--- config.mk ---
export PLATFORM = asap7
export DESIGN_NAME = rptr_empty
export DESIGN_NICKNAME = d
export VERILOG_FILES = /design/src/rtl/rptr_empty.sv
export SDC_FILE = /design/constraint.sdc
export NUM_CORES = 1
export LEC_CHECK = 0
export BUFFER_PORTS_ARGS = -buffer_cell BUFx4_ASAP7_75t_R
export CORE_AREA = 1 1 11.7 11.9
export CORNER = BC
export DETAILED_ROUTE_END_ITERATION = 8
export DIE_AREA = 0 0 12.7 12.9
export PLACE_DENSITY = 0.45
export SYNTH_ARGS = -nofsm -noshare
export SYNTH_HDL_FRONTEND = slang
export SYNTH_SLANG_ARGS = --single-unit
--- constraint.sdc ---
# times in ps, capacitances in fF
create_clock -name rclk -period 390 [get_ports rclk]
set_clock_uncertainty 15 [all_clocks]
set_input_delay 19.5 -clock rclk [delete_from_list [all_inputs] [get_ports rclk]]
set_output_delay 19.5 -clock rclk [all_outputs]
set_load 2 [all_outputs]
--- src/rtl/rptr_empty.sv ---
// Read-side pointer and empty/level tracking for an asynchronous FIFO.
// Keeps binary and Gray read pointers and derives empty, level and underflow.
module rptr_empty #(
    parameter int ptr_width = 9,
    parameter int ae_thresh = 4
) (
    input  logic                 rclk,
    input  logic                 r_rst,
    input  logic                 rinc,
    input  logic [ptr_width:0]   wptr_sync,
    output logic [ptr_width-1:0] raddr,
    output logic [ptr_width:0]   rptr,
    output logic                 rempty,
    output logic                 r_almost_empty,
    output logic [ptr_width:0]   rlevel,
    output logic                 r_underflow
);

    localparam int PW1 = ptr_width + 1;
    localparam logic [ptr_width:0] AE_LIM = PW1'(ae_thresh);

    logic [ptr_width:0] r_bin;
    logic [ptr_width:0] r_gray;
    logic               r_empty;
    logic               r_ae;
    logic [ptr_width:0] r_level;
    logic               r_uf;

    logic               w_rd;
    logic [ptr_width:0] w_bin_next;
    logic [ptr_width:0] w_gray_next;
    logic [ptr_width:0] w_wbin_s;
    logic [ptr_width:0] w_level_next;

    assign w_rd        = rinc & ~r_empty;
    assign w_bin_next  = r_bin + PW1'(w_rd);
    assign w_gray_next = (w_bin_next >> 1) ^ w_bin_next;

    // Gray-to-binary: each bit folds in every more-significant Gray bit
    always_comb begin
        w_wbin_s = '0;
        for (int i = 0; i < PW1; i++) begin
            w_wbin_s[i] = ^(wptr_sync >> i);
        end
    end

    assign w_level_next = w_wbin_s - w_bin_next;

    always_ff @(posedge rclk or posedge r_rst) begin
        if (r_rst) begin
            r_bin   <= '0;
            r_gray  <= '0;
            r_empty <= 1'b1;
            r_ae    <= 1'b1;
            r_level <= '0;
            r_uf    <= 1'b0;
        end else begin
            r_bin   <= w_bin_next;
            r_gray  <= w_gray_next;
            r_empty <= (w_gray_next == wptr_sync);
            r_ae    <= (w_level_next <= AE_LIM);
            r_level <= w_level_next;
            r_uf    <= rinc & r_empty;
        end
    end

    assign raddr          = r_bin[ptr_width-1:0];
    assign rptr           = r_gray;
    assign rempty         = r_empty;
    assign r_almost_empty = r_ae;
    assign rlevel         = r_level;
    assign r_underflow    = r_uf;

endmodule

--- asap7_excerpts/config.mk ---
# From asap7/config.mk (excerpt)
# The design's config.mk overrides what is set with ?=.
export DONT_USE_CELLS          = *x1p*_ASAP7* *xp*_ASAP7*
export DONT_USE_CELLS          += SDF* ICG*
export MIN_ROUTING_LAYER       ?= M2
export MIN_CLK_ROUTING_LAYER   ?= M4
export MAX_ROUTING_LAYER       ?= M7
--- asap7_excerpts/tech.lef ---
# From asap7/lef/asap7_tech_1x_201209.lef (excerpt)
LAYER M1
  TYPE ROUTING ;
  DIRECTION VERTICAL ;
  PITCH 0.036 ;
  WIDTH 0.018 ;
END M1
LAYER M2
  TYPE ROUTING ;
  DIRECTION HORIZONTAL ;
  WIDTH 0.018 ;
  PITCH 0.045 0.036 ;
END M2
LAYER M3
  TYPE ROUTING ;
  DIRECTION VERTICAL ;
  PITCH 0.036 ;
  WIDTH 0.018 ;
END M3
LAYER M4
  TYPE ROUTING ;
  DIRECTION HORIZONTAL ;
  PITCH 0.048 ;
  WIDTH 0.024 ;
END M4
LAYER M5
  TYPE ROUTING ;
  DIRECTION VERTICAL ;
  PITCH 0.048 ;
  WIDTH 0.024 ;
END M5
LAYER M6
  TYPE ROUTING ;
  DIRECTION HORIZONTAL ;
  PITCH 0.064 ;
  WIDTH 0.032 ;
END M6
LAYER M7
  TYPE ROUTING ;
  DIRECTION VERTICAL ;
  PITCH 0.064 ;
  WIDTH 0.032 ;
  TYPE ROUTING ;
  DIRECTION VERTICAL ;
END M7
# From asap7/lef/asap7sc7p5t_28_R_1x_220121a.lef (excerpt)
SITE asap7sc7p5t
  CLASS CORE ;
  SIZE 0.054 BY 0.270 ;
END asap7sc7p5t
--- asap7_excerpts/setRC.tcl ---
# From asap7/setRC.tcl (excerpt)
# Resistance in kohm and capacitance in fF, per um of wire. Final timing uses extracted values instead.
set_layer_rc -layer M2 -resistance 4.62311E-02 -capacitance 1.84542E-01
set_layer_rc -layer M3 -resistance 3.63251E-02 -capacitance 1.53955E-01
set_layer_rc -layer M4 -resistance 2.03083E-02 -capacitance 1.89434E-01
set_layer_rc -layer M5 -resistance 1.93005E-02 -capacitance 1.71593E-01
set_layer_rc -layer M6 -resistance 1.18619E-02 -capacitance 1.76146E-01
set_layer_rc -layer M7 -resistance 1.25311E-02 -capacitance 1.47030E-01
set_wire_rc -signal -resistance 3.23151E-02 -capacitance 1.73323E-01
set_wire_rc -clock -resistance 5.13971E-02 -capacitance 1.44549E-01
--- asap7_excerpts/cells.lib ---
/* Parts of the Liberty data used for synthesis and timing (excerpt, values as in the source). It
   holds, for a selection of cell families, the type with the most instances after synthesis (run
   1). Some cells of the worst setup path after synthesis (run 1) are included. Delay tables are
   given for some arcs of that path, cut to the rows and columns near its slews and loads. Of an
   arc's conditions, only those that set its delay on the path are kept. Further tables are
   examples, with their first few index points only. All files have the units and conditions of the
   first. Everything else is left out. */
/* asap7/lib/NLDM/asap7sc7p5t_AO_RVT_FF_nldm_211120.lib.gz */
library (asap7sc7p5t_AO_RVT_FF_nldm_211120) {
  delay_model : table_lookup;
  capacitive_load_unit (1,ff);
  leakage_power_unit : "1pW";
  time_unit : "1ps";
  voltage_unit : "1V";
  input_threshold_pct_fall : 50;
  input_threshold_pct_rise : 50;
  nom_temperature : 0;
  nom_voltage : 0.77;
  output_threshold_pct_fall : 50;
  output_threshold_pct_rise : 50;
  slew_lower_threshold_pct_fall : 10;
  slew_lower_threshold_pct_rise : 10;
  slew_upper_threshold_pct_fall : 90;
  slew_upper_threshold_pct_rise : 90;
  operating_conditions (PVT_0P77V_0C) {
    process : 1;
    temperature : 0;
    voltage : 0.77;
  }
  lu_table_template (delay_template_7x7_x1) {
    variable_1 : input_net_transition;
    variable_2 : total_output_net_capacitance;
  }
  cell (AO221x1_ASAP7_75t_R) {
    area : 0.1458;
    pin (Y) {
      direction : output;
      function : "(A1 * A2) + (B1 * B2) + (C)";
      timing () {
        related_pin : "C";
        timing_sense : positive_unate;
        timing_type : combinational;
        when : "(A1 * !A2 * !B1 * !B2)";
        cell_rise (delay_template_7x7_x1) {
          index_1 ("20, 40");
          index_2 ("0.72, 1.44");
          values ( \
            "17.8943, 20.1265", \
            "21.8654, 24.1632" \
          );
        }
      }
    }
    pin (A1) {
      direction : input;
      capacitance : 0.524398;
      rise_capacitance : 0.51688;
      fall_capacitance : 0.524398;
    }
    pin (A2) {
      direction : input;
      capacitance : 0.490212;
      rise_capacitance : 0.487368;
      fall_capacitance : 0.490212;
    }
    pin (B1) {
      direction : input;
      capacitance : 0.570435;
      rise_capacitance : 0.570421;
      fall_capacitance : 0.570435;
    }
    pin (B2) {
      direction : input;
      capacitance : 0.537586;
      rise_capacitance : 0.537586;
      fall_capacitance : 0.532511;
    }
    pin (C) {
      direction : input;
      capacitance : 0.534412;
      rise_capacitance : 0.526688;
      fall_capacitance : 0.534412;
    }
  }
  cell (AOI221x1_ASAP7_75t_R) {
    area : 0.20412;
    pin (Y) {
      direction : output;
      function : "(!A1 * !B1 * !C) + (!A1 * !B2 * !C) + (!A2 * !B1 * !C) + (!A2 * !B2 * !C)";
      timing () {
        related_pin : "B2";
        timing_sense : negative_unate;
        timing_type : combinational;
        when : "(A1 * !A2 * B1 * !C)";
        cell_rise (delay_template_7x7_x1) {
          index_1 ("5, 10, 20, 40");
          index_2 ("0.72, 1.44, 2.88, 5.76");
          values ( \
            "9.91946, 12.6724, 18.1373, 29.0134", \
            "11.1408, 13.9264, 19.3774, 30.2737", \
            "13.1934, 16.2399, 21.8185, 32.6634", \
            "16.0672, 19.7238, 26.0982, 37.548" \
          );
        }
      }
    }
    pin (A1) {
      direction : input;
      capacitance : 0.975663;
      rise_capacitance : 0.958602;
      fall_capacitance : 0.975663;
    }
    pin (A2) {
      direction : input;
      capacitance : 0.929709;
      rise_capacitance : 0.919729;
      fall_capacitance : 0.929709;
    }
    pin (B1) {
      direction : input;
      capacitance : 0.978058;
      rise_capacitance : 0.962469;
      fall_capacitance : 0.978058;
    }
    pin (B2) {
      direction : input;
      capacitance : 0.937198;
      rise_capacitance : 0.927948;
      fall_capacitance : 0.937198;
    }
    pin (C) {
      direction : input;
      capacitance : 0.953341;
      rise_capacitance : 0.953341;
      fall_capacitance : 0.952166;
    }
  }
}
/* asap7/lib/NLDM/asap7sc7p5t_INVBUF_RVT_FF_nldm_220122.lib.gz */
library (asap7sc7p5t_INVBUF_RVT_FF_nldm_211120) {
  cell (INVx1_ASAP7_75t_R) {
    area : 0.04374;
    leakage_power () {
      value : 32.6162;
    }
    pin (Y) {
      direction : output;
      function : "!A";
    }
    pin (A) {
      direction : input;
      capacitance : 0.683716;
      rise_capacitance : 0.683678;
      fall_capacitance : 0.683716;
    }
  }
}
/* asap7/lib/NLDM/asap7sc7p5t_SIMPLE_RVT_FF_nldm_211120.lib.gz */
library (asap7sc7p5t_SIMPLE_RVT_FF_nldm_250407) {
  lu_table_template (delay_template_7x7) {
    variable_1 : input_net_transition;
    variable_2 : total_output_net_capacitance;
  }
  power_lut_template (power_template_7x7) {
    variable_1 : input_transition_time;
    variable_2 : total_output_net_capacitance;
  }
  cell (AND2x2_ASAP7_75t_R) {
    area : 0.08748;
    cell_leakage_power : 91.3895;
    leakage_power () {
      value : 91.3895;
    }
    pin (Y) {
      direction : output;
      function : "(A * B)";
    }
    pin (A) {
      direction : input;
      capacitance : 0.565527;
      rise_capacitance : 0.565527;
      fall_capacitance : 0.554236;
    }
    pin (B) {
      direction : input;
      capacitance : 0.577011;
      rise_capacitance : 0.576139;
      fall_capacitance : 0.577011;
    }
  }
  cell (AND3x1_ASAP7_75t_R) {
    area : 0.08748;
    pin (Y) {
      direction : output;
      function : "(A * B * C)";
      timing () {
        related_pin : "B";
        timing_sense : positive_unate;
        timing_type : combinational;
        cell_rise (delay_template_7x7) {
          index_1 ("5, 10");
          index_2 ("0.72, 1.44");
          values ( \
            "16.7725, 19.377", \
            "17.7186, 20.3156" \
          );
        }
      }
    }
    pin (A) {
      direction : input;
      capacitance : 0.653322;
      rise_capacitance : 0.652422;
      fall_capacitance : 0.653322;
    }
    pin (B) {
      direction : input;
      capacitance : 0.612447;
      rise_capacitance : 0.612447;
      fall_capacitance : 0.601276;
    }
    pin (C) {
      direction : input;
      capacitance : 0.645417;
      rise_capacitance : 0.645417;
      fall_capacitance : 0.633478;
    }
  }
  cell (AND4x2_ASAP7_75t_R) {
    area : 0.11664;
    pin (Y) {
      direction : output;
      function : "(A * B * C * D)";
      timing () {
        related_pin : "C";
        timing_sense : positive_unate;
        timing_type : combinational;
        cell_rise (delay_template_7x7) {
          index_1 ("5, 10, 20");
          index_2 ("1.44, 2.88");
          values ( \
            "25.9816, 29.2532", \
            "26.7633, 30.035", \
            "28.2123, 31.4812" \
          );
        }
      }
    }
    pin (A) {
      direction : input;
      capacitance : 0.656848;
      rise_capacitance : 0.655768;
      fall_capacitance : 0.656848;
    }
    pin (B) {
      direction : input;
      capacitance : 0.613642;
      rise_capacitance : 0.613642;
      fall_capacitance : 0.602716;
    }
    pin (C) {
      direction : input;
      capacitance : 0.611367;
      rise_capacitance : 0.611367;
      fall_capacitance : 0.600087;
    }
    pin (D) {
      direction : input;
      capacitance : 0.629098;
      rise_capacitance : 0.629098;
      fall_capacitance : 0.616871;
    }
  }
  cell (MAJx2_ASAP7_75t_R) {
    area : 0.13122;
    pin (Y) {
      direction : output;
      function : "(A * B) + (A * C) + (B * C)";
      timing () {
        related_pin : "C";
        timing_sense : positive_unate;
        timing_type : combinational;
        when : "(!A * B)";
        cell_fall (delay_template_7x7) {
          index_1 ("5, 10, 20");
          index_2 ("1.44, 2.88, 5.76");
          values ( \
            "19.4787, 22.0238, 26.22", \
            "20.8327, 23.3755, 27.5774", \
            "23.2751, 25.8125, 30.0167" \
          );
        }
      }
    }
    pin (A) {
      direction : input;
      capacitance : 0.660089;
      rise_capacitance : 0.660089;
      fall_capacitance : 0.659783;
    }
    pin (B) {
      direction : input;
      capacitance : 1.2507;
      rise_capacitance : 1.23965;
      fall_capacitance : 1.2507;
    }
    pin (C) {
      direction : input;
      capacitance : 1.07706;
      rise_capacitance : 1.07451;
      fall_capacitance : 1.07706;
    }
  }
  cell (NAND2x1_ASAP7_75t_R) {
    area : 0.08748;
    pin (Y) {
      direction : output;
      function : "(!A) + (!B)";
      timing () {
        related_pin : "B";
        timing_sense : negative_unate;
        timing_type : combinational;
        cell_rise (delay_template_7x7) {
          index_1 ("10, 20, 40");
          index_2 ("0.72, 1.44, 2.88");
          values ( \
            "7.80387, 9.91639, 13.8902", \
            "10.0462, 12.84, 17.2648", \
            "13.3297, 16.99, 22.7989" \
          );
        }
      }
    }
    pin (A) {
      direction : input;
      capacitance : 1.07898;
      rise_capacitance : 1.07898;
      fall_capacitance : 1.04531;
    }
    pin (B) {
      direction : input;
      capacitance : 1.08055;
      rise_capacitance : 1.07894;
      fall_capacitance : 1.08055;
    }
  }
  cell (XNOR2x2_ASAP7_75t_R) {
    area : 0.16038;
    cell_leakage_power : 154.365;
    leakage_power () {
      value : 154.365;
    }
    pin (Y) {
      direction : output;
      function : "(A * B) + (!A * !B)";
      internal_power () {
        related_pin : "B";
        rise_power (power_template_7x7) {
          index_1 ("5, 10, 20");
          index_2 ("1.44, 2.88, 5.76");
          values ( \
            "1.28126, 1.30148, 1.31864", \
            "1.26902, 1.28803, 1.30624", \
            "1.2616, 1.28099, 1.29937" \
          );
        }
      }
    }
    pin (A) {
      direction : input;
      capacitance : 1.08224;
      rise_capacitance : 1.07583;
      fall_capacitance : 1.08224;
    }
    pin (B) {
      direction : input;
      capacitance : 1.01434;
      rise_capacitance : 1.01434;
      fall_capacitance : 0.918217;
    }
  }
  cell (XOR2x2_ASAP7_75t_R) {
    area : 0.16038;
    pin (Y) {
      direction : output;
      function : "(A * !B) + (!A * B)";
      timing () {
        related_pin : "B";
        timing_sense : non_unate;
        timing_type : combinational;
        cell_rise (delay_template_7x7) {
          index_1 ("5, 10");
          index_2 ("2.88, 5.76, 11.52");
          values ( \
            "26.3745, 30.8549, 38.8895", \
            "28.0178, 32.4869, 40.5247" \
          );
        }
      }
    }
    pin (A) {
      direction : input;
      capacitance : 0.995826;
      rise_capacitance : 0.918719;
      fall_capacitance : 0.995826;
    }
    pin (B) {
      direction : input;
      capacitance : 1.08174;
      rise_capacitance : 1.08174;
      fall_capacitance : 1.0752;
    }
  }
}
/* asap7/lib/NLDM/asap7sc7p5t_SEQ_RVT_FF_nldm_220123.lib */
library (asap7sc7p5t_SEQ_RVT_FF_nldm_220123) {
  power_lut_template (passive_power_template_7x1) {
    variable_1 : input_transition_time;
  }
  cell (DFFASRHQNx1_ASAP7_75t_R) {
    area : 0.37908;
    leakage_power () {
      value : 190.671;
    }
    pin (QN) {
      direction : output;
      function : "IQN";
    }
    pin (CLK) {
      direction : input;
      capacitance : 0.503152;
      rise_capacitance : 0.503152;
      fall_capacitance : 0.502958;
      internal_power () {
        when : "(!D * !RESETN * !SETN * !QN)";
        rise_power (passive_power_template_7x1) {
          index_1 ("5, 10");
          values ( \
            "0.3345, 0.32966" \
          );
        }
      }
    }
    pin (D) {
      direction : input;
      capacitance : 0.623429;
      rise_capacitance : 0.623429;
      fall_capacitance : 0.620511;
    }
    pin (RESETN) {
      direction : input;
      capacitance : 0.802909;
      rise_capacitance : 0.802909;
      fall_capacitance : 0.800303;
    }
    pin (SETN) {
      direction : input;
      capacitance : 1.16446;
      rise_capacitance : 1.16211;
      fall_capacitance : 1.16446;
    }
    ff (IQN,IQNN) {
      clear : "!SETN";
      clocked_on : "CLK";
      next_state : "!D";
      preset : "!RESETN";
    }
  }
}
# Word level (Yosys, flattened, before mapping)
# Cells that the tools add are included.
word_totals:
  wordCells: 24
  ff_bits: 33
  output_inout_bits: 32
  input_bits: 13
classes:
  bitwise_logic: 4
  add_sub_neg: 2
  n_reduce_logical: 10
  magnitude_cmp: 1
  n_eq_ne: 1
op_table:
  columns: ["operator", "n"]
  rows:
  - ["$reduce_xor 10->1", 10]
  - ["$add 10x1->10", 1]
  - ["$eq 10x10->1", 1]
  - ["$le 10x3->1 const B", 1]
  - ["$sub 10x10->10", 1]
  - ["$xor 9x10->10", 1]
  - ["$and 1x1->1", 2]
  - ["$not 1->1", 1]

# Longest topological paths before layout
# Gate-level depths: netlist (run 1).
logic_depth:
  ltp_word: 5
  depth_mapped: 13
  depth_no_buf: 13

# Worst setup path before layout (run 1)
# No wires, ideal clock.
synth_timing:
  path_type: "input-to-reg"
  start: "input port wptr_sync[8]"
  end: "register r_ae (netlist: r_almost_empty)"
  arrival_time_ps: 315.7
  setup_ps: 14.9
  path_slack_ps: 44.4
  t_required_ps: 360.1
  path_buffers: 0
  cell_stages: 13
  cell_sequence: "XOR2x2 > XOR2x1 > XNOR2x2 > XNOR2x1 > NAND2x1 > FAx1 > MAJx2 > MAJx2 > AOI221x1 > AO221x1 > AND3x1 > XNOR2x2 > AND4x2"
synth_between:
  elab_chain_cells: 3
  word_cells_on_any_way: 11
  classes_between: "add/sub: 1; order compare: 1; reduce/logical: 9"
synth_lines:
  columns: ["item", "line_no", "text"]
  rows:
  - ["from (decl)", "10", "input logic [ptr_width:0] wptr_sync,"]
  - ["$reduce_xor 10->1", "43", "w_wbin_s[i] = ^(wptr_sync >> i);"]
  - ["$sub 10x10->10 (*)", "47", "assign w_level_next = w_wbin_s - w_bin_next;"]
  - ["$le 10x3->1 (*)", "61", "r_ae <= (w_level_next <= AE_LIM);"]
  - ["to (signal assigned)", "61", null]
  - ["to (decl)", "25", "logic r_ae;"]
# Mark *: on every way between the ends. The rest lies on a longest branch, timed or not.

# Final worst setup path (run 1)
layout_timing:
  start: "register r_empty (netlist: rempty)"
  end: "register r_ae (netlist: r_almost_empty)"
layout_between:
  elab_chain_cells: 5
layout_lines:
  columns: ["item", "line_no", "text"]
  rows:
  - ["from (decl)", "24", "logic r_empty;"]
  - ["from (signal assigned)", "60", "r_empty <= (w_gray_next == wptr_sync);"]
  - ["$not 1->1", "35", "assign w_rd = rinc & ~r_empty;"]
  - ["$and 1x1->1", "35", null]
  - ["$add 10x1->10", "36", "assign w_bin_next = r_bin + PW1'(w_rd);"]
  - ["net w_bin_next[1]", "30", "logic [ptr_width:0] w_bin_next;"]
  - ["$sub 10x10->10", "47", null]
  - ["$le 10x3->1", "61", null]
# The timed path passes the listed nets, and every way through them passes these cells.

# Cells and area after synthesis (run 1), for the excerpt's cell types
synth_cell_usage:
  columns: ["cell", "n", "total_area_um2"]
  rows:
  - ["INVx1", 46, 2.012]
  - ["XNOR2x2", 45, 7.217]
  - ["DFFASRHQNx1", 32, 12.131]
  - ["AND2x2", 9, 0.787]
  - ["NAND2x1", 9, 0.787]
  - ["XOR2x2", 8, 1.283]
  - ["MAJx2", 5, 0.656]
  - ["AND3x1", 3, 0.262]
  - ["AOI221x1", 2, 0.408]
  - ["AO221x1", 2, 0.292]
  - ["AND4x2", 1, 0.117]
  - ["types not in the excerpt (22)", 57, 6.619]
  - ["all cells", 219, 32.572]

# Cell delays on the worst setup path before layout (run 1)
# No wires, ideal clock.
synth_path_start:
  path_type: "input-to-reg"
  port_arrival_ps: 19.5
synth_arcs:
  columns: ["cell", "arc", "edges", "in_slew_ps", "load_fF", "arc_delay_ps"]
  rows:
  - ["XOR2x2", "B to Y", "fall to rise", 0.0, 6.67, 30.5]
  - ["XOR2x1", "A to Y", "rise to rise", 24.1, 3.46, 24.9]
  - ["XNOR2x2", "A to Y", "rise to fall", 27.7, 8.57, 39.9]
  - ["XNOR2x1", "A to Y", "fall to fall", 25.9, 2.62, 22.5]
  - ["NAND2x1", "B to Y", "fall to rise", 18.4, 2.04, 14.2]
  - ["FAx1", "A to CON", "rise to fall", 18.4, 1.74, 18.3]
  - ["MAJx2", "A to Y", "fall to fall", 27.5, 2.15, 26.5]
  - ["MAJx2", "C to Y", "fall to fall", 11.0, 2.02, 22.1]
  - ["AOI221x1", "B2 to Y", "fall to rise", 10.3, 1.49, 14.2]
  - ["AO221x1", "C to Y", "rise to rise", 22.6, 0.61, 18.1]
  - ["AND3x1", "B to Y", "rise to rise", 9.2, 1.01, 18.6]
  - ["XNOR2x2", "B to Y", "rise to rise", 10.9, 1.30, 21.8]
  - ["AND4x2", "C to Y", "rise to rise", 8.5, 0.62, 24.7]
synth_path_end:
  arrival_time_ps: 315.7
  t_required_ps: 360.1
  path_slack_ps: 44.4

==> results of run 1 <==
[stage by stage]
stage	cell area, µm²	power (mW)	instances	hold WS, ps
6_report	42.19	1.105	389	-0.3858
4_1_cts	42.19	1.118	389	0.9612
5_1_grt	42.19	1.150	389	2.026
3_3_place_gp	40.94	1.021	376	24.33
3_5_place_dp	40.94	1.020	376	24.35
2_1_floorplan	33.93	0.8597	250	5.979
[power breakdown]
part           total, mW  leakage [nW]  internal, mW  switching [mW]
Clock             0.0963         0.701        0.0524          0.0439
Combinational      0.778          20.7         0.427           0.351
Sequential         0.231          3.76         0.205          0.0258
Total               1.11          25.2         0.684           0.421
[critical path: cells and delay by family (launching register included)]
family / cells / cell delay (ps)
adder cells (fa/ha/maj): 3 / 72
flip-flops: 1 / 45
AND/OR/NAND/NOR: 5 / 116
AO/OA/AOI/OAI: 2 / 42
XOR/XNOR: 1 / 21
buffers and inverters: 1 / 15
[final cells by class]
type | instances | area share, %
sequential | 32 | 28.75
timing repair buffer | 52 | 12.13
multi-input combinational | 138 | 43.26
inverter | 47 | 4.907
clock buffer | 7 | 1.935
clock inverter | 1 | 0.1728
tap | 80 | 5.529
tie | 32 | 3.317
[logic make-up (layout without fill, tap and decap cells)]
family | after synthesis | after routing | synth area share (%)
AOI/OAI and AO/OA | 19 | 19 | 7.968
xor gates and xnor gates | 60 | 60 | 29.86
adders and majority gates | 6 | 6 | 2.641
buffers and inverters | 48 | 107 | 6.580
DFF | 32 | 32 | 37.24
other | 1 | 32 | 0.1343
and+or+nand+nor | 53 | 53 | 15.58
[Yosys cell counts]
cell         count  share of area [%]
MAJx2            5                2.0
OAI22x1          1               0.45
XOR2x2           8                3.9
OA22x2           2               0.90
AND3x1           3               0.81
AND4x2           1               0.36
AOI21x1          1               0.36
OA21x2           2               0.63
OA211x2          3                1.1
XOR2x1           1               0.54
XNOR2x1          6                3.2
OR3x1            7                1.9
BUFx2            1               0.22
NOR3x1           2               0.98
AOI22x1          1               0.45
OR2x2            4                1.1
AO22x2           2               0.90
AND2x2           9                2.4
AO221x1          2               0.90
NAND3x1          2               0.98
FAx1             1               0.63
INVx2            1               0.18
OR4x1            3               0.94
AOI211x1         1               0.54
AND4x1           5                1.6
XNOR2x2         45                 22
TIEHIx1          1               0.13
NAND2x1          9                2.4
NOR2x1           8                2.1
AO21x1           2               0.54
INVx1           46                6.2
AOI221x1         2                1.3
DFFASRHQNx1     32                 37
[state kept, by name, summed over array words and instances (netlist names)]
register / count
r_bin: 10
rlevel: 10
rptr: 9
r_almost_empty: 1
r_underflow: 1
rempty: 1
[per-layer routing]
layer  wire length (µm)  vias to the layer above  track usage [%]
M1                    -                      815                -
M2                  249                     1122            9.971
M3                  294                       69            9.686
M4                   29                       38            1.178
M5                   40                        0            2.574
M6                    0                        0                0
M7                    0                        -                0
[path summary, 6_finish.rpt]
check	to	cells past startpoint	startpoint	slack, ps
setup / recovery	r_almost_empty	12	rempty	47
hold / removal	rptr[0]	3	r_rst	-0.4
setup reg to reg	r_almost_empty	12	rempty	47
hold reg to reg	r_underflow	2	rempty	38
max in group asynchronous	r_almost_empty	4	r_rst	284
min in group rclk	r_underflow	4	rinc	3
[repair_timing]
item                                    in CTS  in global routing
endpoints found under the setup margin       0                  0
hold buffers                                 5                  0
endpoints found under the hold margin       16                  0
==> flow_summary_export.csv, run 1 <==
group,metric,value,unit
die,start_util,28.35,%
final_layout,layout.nets,322,
clocking,ctsLongestPathBuffers,2,
die,core,114.9,µm²
timing,holdWs,-0.3858,ps
timing,period_needed,342.8,ps
drt,drtIter0Drc,12,
die,die-width,12.70,µm
timing,final_max_slew_viol_count,0,
timing,relSlewSlack,68.57,%
timing,timing.fmax,2917,MHz
setup_path,crit_arrival,356,ps
final_layout,seqCellArea,12.13,µm²
setup_path,critPathLaunchType,"flop",
drt,drc,0,
setup_path,required,403,ps
grt,grt_pass1_vias,2041,
timing,setup_slack,47.21,ps
clocking,clock_sinks,32,
run_status,outcome,"finished with violations",
power,irDropWorstVdd,8.075,mV
place,dp_worst_setup_slack,23.76,ps
grt,grt_pass1_wl,979,µm
timing,finalSetupViolCount,0,
drt,first_pass_iters,3,
drt,postRouteAntennaNets,0,
die,rows,40,
logic_synthesis,synth_seq_cells,32,
clocking,cts_tree,"done",
clocking,htreeDepth,2,
final_layout,diodes,0,
final_layout,drive_gt1_share,45.95,%
setup_path,critPathSlowestCell,"DFFASRHQNx1",
grt,grt_usage,4.775,%
hold_path,min_path_type,"in2async",
run,max_cap_viol_count,0,
final_layout,syn_to_final_growth,29.54,%
final_layout,multiInputGateArea,18.25,µm²
power,pwr_density_cell,26200,nW/µm²
clocking,cts-root-buf,"BUFx4",
place,portBuffers,44,
logic_synthesis,syn_inst,219,
clocking,cts_buffers,5,
clocking,cts_setup_buffers,0,
die,die_area,163.8,µm²
place,gp_congestion,0.5121,
grt,grt_max_degree,18,
drt,routedWlPerCell,1.576,µm
setup_path,crit_path_max_fanout,8,
setup_path,path_class,"reg2reg",
timing,timing.final.hold_violations,1,
run_status,violations,"hold timing",
timing,finalCritPeriodShare,87.89,%
final_layout,utilization,36.73,%
logic_synthesis,yosysSeqAreaShare,37.24,%
setup_path,end_kind,"flop",
die,pin_count,45,
drt,routed_wl,613,µm
final_layout,fill_cells,580,
logic_synthesis,ys_types,33,
final_layout,final_cell_mix,"49 x BUFx4, 46 x INVx1, 45 x XNOR2x2",
clocking,insertion_delay,41,ps
timing,worst_slew_pin_slew,100.6,ps
final_layout,mostFrequentLayoutCell,"BUFx4",
logic_synthesis,synth_area,32.57,µm²
drt,viasPerCell,5.254,
grt,overflow,0,
place,hpwl,532.2,µm
setup_path,cp_cell_sequence,"NAND2x1 -> NOR2x1 -> NOR2x1 -> INVx1 -> FAx1 -> MAJx2 -> MAJx2 -> AOI221x1 -> AO221x1 -> AND3x1 -> XNOR2x2 -> AND4x2",
clocking,cts_resized,0,
die,die-height,12.90,µm
power,p_leak,25.16,nW
drt,vias,2044,
timing,setup_tns,0,ps
timing,rsz0062_at_grt,"no",
clocking,path_clk_slew,16,ps
logic_synthesis,postSynthAreaPerCell,0.1487,µm²
setup_path,slowest_delay,45,ps
logic_synthesis,yosysWarnings,1,
No activity file was read; power rests on OpenSTA's default activity.
==> run 2: changes to the inputs <==
--- a/config.mk
+++ b/config.mk
@@ -10,7 +10,7 @@
 export CORNER = BC
 export DETAILED_ROUTE_END_ITERATION = 8
 export DIE_AREA = 0 0 12.7 12.9
-export PLACE_DENSITY = 0.45
+export PLACE_DENSITY = 0.47
 export SYNTH_ARGS = -nofsm -noshare
 export SYNTH_HDL_FRONTEND = slang
 export SYNTH_SLANG_ARGS = --single-unit
==> constraint.sdc (replaced) <==
# times in ps, capacitances in fF
create_clock -name rclk -period 300 [get_ports rclk]
set_clock_uncertainty 15 [all_clocks]
set_input_delay 15 -clock rclk [delete_from_list [all_inputs] [get_ports rclk]]
set_output_delay 15 -clock rclk [all_outputs]
set_load 2 [all_outputs]
==> run 2 against run 1 <==
Against the previous run:
- the flow finishes with violations (setup timing)
- wire length up 9.0%
- highest routed layer unchanged
- setup slack worse by 56 ps
- power up 52%
- final cell count up 14%
- global-route usage up 0.40 points
- largest cell class unchanged
- via count up 14%
- sequential power up 27%
- clock power up 34%
- utilization up 4.4 points
- critical path depth down 1
- critical endpoint unchanged
==> flow_summary_export.csv, run 2 (synthesized netlist as in run 1, its figures left out) <==
group,metric,value,unit
run_status,outcome,"finished with violations",
run_status,violations,"setup timing",
setup_path,critPathLaunchType,"flop",
setup_path,slowest_delay,50,ps
place,hpwl,573.3,µm
hold_path,min_path_type,"in2reg",
drt,first_pass_iters,2,
clocking,cts_tree,"done",
timing,finalCritPeriodShare,102.9,%
clocking,path_clk_slew,17,ps
setup_path,cp_cell_sequence,"NAND2x2 -> NOR2x1 -> BUFx3 -> XNOR2x2 -> MAJx2 -> MAJx2 -> AOI221x1 -> AO221x1 -> AND3x1 -> XNOR2x2 -> AND4x2",
die,die-width,12.70,µm
setup_path,required,315,ps
final_layout,layout.nets,377,
final_layout,drive_gt1_share,55.49,%
drt,drc,0,
power,p_seq_share,17.5,%
place,portBuffers,44,
timing,setup_slack,-8.843,ps
die,pin_count,45,
drt,drtIter0Drc,11,
die,core,114.9,µm²
power,internal-power,1.074,mW
setup_path,path_class,"reg2reg",
drt,vias,2322,
place,gp_congestion,0.5371,
timing,timing.final.hold_violations,0,
timing,finalSetupViolCount,3,
clocking,ctsLongestPathBuffers,2,
drt,viasPerCell,5.230,
grt,grt_pass1_wl,1072,µm
setup_path,crit_path_max_fanout,8,
setup_path,cp_num_buf_inv,1,
grt,grt_usage,5.172,%
die,die-height,12.90,µm
timing,rsz0062_at_grt,"yes",
power,p_leak,29.32,nW
final_layout,syn_to_final_growth,45.03,%
timing,worst_slew_pin_slew,110.2,ps
power,p_comb_share,74.9,%
die,rows,40,
grt,overflow,0,
power,irDropWorstVdd,10.56,mV
timing,timing.fmax,3238,MHz
place,dp_worst_setup_slack,-39.84,ps
power,pwr_density_cell,35600,nW/µm²
timing,setup_tns,-18.03,ps
clocking,cts-root-buf,"BUFx4",
setup_path,critPathSlowestCell,"DFFASRHQNx1",
die,start_util,28.35,%
timing,period_needed,308.8,ps
grt,grt_pass1_vias,2303,
grt,grt_max_degree,18,
power,pwr-share-clk,7.7,%
timing,relSlewSlack,65.55,%
drt,routedWlPerCell,1.505,µm
final_layout,final_cell_mix,"57 x BUFx3, 49 x BUFx4, 45 x XNOR2x2",
setup_path,crit_arrival,324,ps
die,die_area,163.8,µm²
clocking,clock_sinks,32,
clocking,insertion_delay,42,ps
setup_path,critical-path-top-delay-family,"simple AND/OR/NAND/NOR gates",
power,p_switching,0.6075,mW
drt,routed_wl,668,µm
clocking,htreeDepth,2,
clocking,cts_buffers,5,
run,max_cap_viol_count,0,
drt,postRouteAntennaNets,0,
setup_path,end_kind,"flop",
final_layout,mostFrequentLayoutCell,"BUFx3",
final_layout,diodes,0,
power,netSwitchingFraction,36.12,%
timing,final_max_slew_viol_count,0,
==> run 2: cell types whose count changed in the layout (fill, tap and decap cells not counted), sizes merged <==
cell	change
INV	+1
BUF	+54
==> run 2: cell type report <==
cell class / instances / area [µm²]
repair buffers: 107 / 9.987
well taps: 80 / 2.333
clock buffers: 6 / 0.7436
flip-flops and latches: 32 / 12.13
inverters: 47 / 2.100
multi-input cells: 138 / 18.39
tie cells: 32 / 1.400
fillers: 633 / 67.65
clock inverters: 2 / 0.1604
==> run 2: final timing paths <==
check / from / to / slack (ps) / depth (start not counted)
hold / removal: wptr_sync[8] / rempty / 3 / 4
setup reg to reg: rempty / r_almost_empty / -9 / 11
hold reg to reg: r_bin[9] / r_bin[9] / 40 / 1
min in group asynchronous: r_rst / rptr[0] / 8 / 4
max in group asynchronous: r_rst / rlevel[1] / 197 / 5
setup / recovery: rempty / r_almost_empty / -9 / 11
==> run 2: per-layer routing <==
layer  wire [µm]  global-route usage (%)
M7             0                       0
M5            33                   2.246
M4            27                  0.9620
M2           270                   11.25
M6             0                       0
M3           336                   10.75
==> run 2: stage by stage <==
stage	utilization, %	cells	power, mW	area, µm²	hold WS, ps
3_5_place_dp	39.59	428	1.530	45.49	20.13
2_1_floorplan	-	250	1.117	33.93	1.479
3_3_place_gp	39.59	428	1.531	45.49	19.80
6_report	41.12	444	1.682	47.24	3.020
4_1_cts	40.81	441	1.665	46.89	2.923
5_1_grt	41.12	444	1.741	47.24	2.553
==> run 2: worst reg2reg max path: stages (launching register included) <==
cell         delay [ps]
DFFASRHQNx1          50
NAND2x2              21
NOR2x1               17
BUFx3                17
XNOR2x2              26
MAJx2                29
MAJx2                22
AOI221x1             15
AO221x1              18
AND3x1               19
XNOR2x2              22
AND4x2               25
==> run 2: power by group through the flow <==
stage | sequential, mW | combinational (mW) | clock (mW)
final | 0.294 | 1.26 | 0.129
after CTS | 0.295 | 1.24 | 0.130
after global placement | 0.298 | 1.23 | 0
after global routing | 0.298 | 1.31 | 0.134
after detailed placement | 0.299 | 1.23 | 0
after floorplan | 0.301 | 0.816 | 0
==> run 2: timing repair <==
item                                    4_1_cts  5_1_grt
pin swaps                                     6        2
setup buffers                                 0        3
hold buffers                                  5        0
hold endpoints to repair                     14        0
endpoints found under the setup margin        3        3
resized for setup                             3        2
==> run 3: changes to the inputs <==
--- a/config.mk
+++ b/config.mk
@@ -10,7 +10,8 @@
 export CORNER = BC
 export DETAILED_ROUTE_END_ITERATION = 8
 export DIE_AREA = 0 0 12.7 12.9
-export PLACE_DENSITY = 0.47
+export PLACE_DENSITY_LB_ADDON = 0.1
+export SLEW_MARGIN = 20
 export SYNTH_ARGS = -nofsm -noshare
 export SYNTH_HDL_FRONTEND = slang
 export SYNTH_SLANG_ARGS = --single-unit
==> run 3 against run 2 <==
Against the previous run:
- the run still ends with setup timing unresolved
- critical path depth stayed put
- critical endpoint unchanged
- combinational power about the same
- hold slack gained 0.27 ps
- die area unchanged
- final cell count shrank 0.68%
- largest power group unchanged
==> flow_summary_export.csv, run 3 (synthesized netlist as in run 1, its figures left out) <==
group,metric,value,unit
run_status,outcome,"finished with violations",
run_status,violations,"setup timing",
timing,setup_tns,-20.86,ps
die,die-height,12.90,µm
drt,vias,2297,
drt,routed_wl,669,µm
die,die-width,12.70,µm
power,power,1.657,mW
drt,postRouteAntennaNets,0,
clocking,htreeDepth,2,
hold_path,min_path_type,"in2reg",
setup_path,rr_worst_depth,11,
die,core,114.9,µm²
clocking,clock_sinks,32,
timing,rsz0062_at_grt,"yes",
timing,holdWs,3.288,ps
setup_path,path_class,"reg2reg",
die,start_util,28.35,%
setup_path,required,314,ps
final_layout,diodes,0,
drt,drc,0,
timing,final_max_slew_viol_count,0,
setup_path,end_kind,"flop",
clocking,cts-root-buf,"BUFx4",
grt,overflow,0,
final_layout,final_cells,441,
final_layout,drive_gt1_share,54.85,%
drt,routedWlPerCell,1.517,µm
drt,top_layer_used,"M5",
timing,setup_slack,-15.47,ps
grt,grt_usage,5.264,%
timing,timing.final.hold_violations,0,
clocking,cts_tree,"done",
place,hpwl,574.9,µm
final_layout,final_cell_mix,"55 x BUFx3, 49 x BUFx4, 45 x XNOR2x2",
final_layout,utilization,40.88,%
die,pin_count,45,
place,dp.cells,425,
setup_path,critPathLaunchType,"flop",
grt,grt_pass1_vias,2287,
run,max_cap_viol_count,0,
setup_path,crit_arrival,330,ps
place,dp_worst_setup_slack,-42.00,ps
power,irDropWorstVdd,9.352,mV
final_layout,mostFrequentLayoutCell,"BUFx3",
drt,wl_m3,319,µm
drt,viasPerCell,5.209,
hold_path,whs_endpoint,"rempty",
timing,finalSetupViolCount,3,
timing,relSlewSlack,58.20,%
power,p_leak,29.09,nW
final_layout,layout.nets,374,
grt,grt_pass1_wl,1085,µm
clocking,insertion_delay,41,ps
final_layout,fin_area,46.96,µm²
hold_path,worstHoldStart,"wptr_sync[8]",
timing,period_needed,315.5,ps
place,portBuffers,44,
drt,first_pass_iters,3,
final_layout,fill_cells,617,
drt,wl_m4,32,µm
clocking,ctsLongestPathBuffers,2,
timing,finalCritPeriodShare,105.2,%
drt,wl_m2,287,µm
grt,grt_max_degree,22,
clocking,path_clk_slew,16,ps
die,rows,40,
clocking,cts_buffers,5,
drt,drtIter0Drc,20,
timing,timing.fmax,3170,MHz
place,placed_area,45.23,µm²
hold_path,min_path_cells,4,
setup_path,r2r_end,"r_almost_empty",
final_layout,syn_to_final_growth,44.18,%
setup_path,reg2reg_slack,-15,ps
setup_path,crit_path_max_fanout,7,
setup_path,r2r-start,"rempty",
die,die_area,163.8,µm²
power,pwr_density_cell,35290,nW/µm²
place,gp_congestion,0.5397,
timing,worst_slew_pin_slew,133.8,ps
[run 3: cell count changes in the layout (fill, tap and decap cells not counted)]
cell,previous run,this run
INVx4,1,0
NAND2x1,7,8
BUFx3,57,55
NAND2x2,2,1
BUFx2,5,4
BUFx8,0,2
BUFx12,1,0
[run 3: cell type report]
class,count,area [µm²],area share (%)
clock buffers,7,0.8602,1.832
repair buffers,104,9.739,20.74
well taps,80,2.333,4.967
clock inverters,1,0.07290,0.1552
tie cells,32,1.400,2.980
inverters,47,2.100,4.471
multi-input cells,138,18.33,39.03
flip-flops and latches,32,12.13,25.83
[run 3: how the worst max path moves through the flow]
stage                 startpoint              to  slack (ps)  depth (start not counted)
floorplan           wptr_sync[8]  r_almost_empty         -40                         13
global placement    wptr_sync[8]  r_almost_empty         -40                         14
detailed placement  wptr_sync[8]  r_almost_empty         -42                         14
CTS                       rempty  r_almost_empty         -18                         12
global route              rempty  r_almost_empty         -25                         11
finish                    rempty  r_almost_empty         -15                         11
[run 3: worst max-delay path, cell delays in order (launching register included)]
cell and delay [ps]:
DFFASRHQNx1 50, NAND2x2 21, XNOR2x2 33, NAND2x1 13
FAx1 20, MAJx2 27, MAJx2 22, AOI221x1 15
AO221x1 19, AND3x1 19, XNOR2x2 23, AND4x2 25
[run 3: repair_timing]
item / CTS / global route
setup buffers: 2 / 2
hold buffers: 4 / 0
hold endpoints to repair: 20 / 0
endpoints found under the setup margin: 4 / 4
cloned: 0 / 0
resized for setup: 5 / 1
pin swaps: 5 / 17
[run 3: per-layer routing]
layer	vias to the layer above	global-route usage, %
M7	-	0
M6	0	0
M5	0	2.246
M4	35	1.154
M3	84	10.38
M2	1262	11.99
M1	916	-
[run 3: report_power, final]
| part | switching [mW] | leakage [nW] | internal, mW |
|---|---|---|---|
| sequential | 0.0278 | 3.76 | 0.267 |
| combinational | 0.512 | 24.6 | 0.723 |
| clock | 0.0570 | 0.734 | 0.0713 |
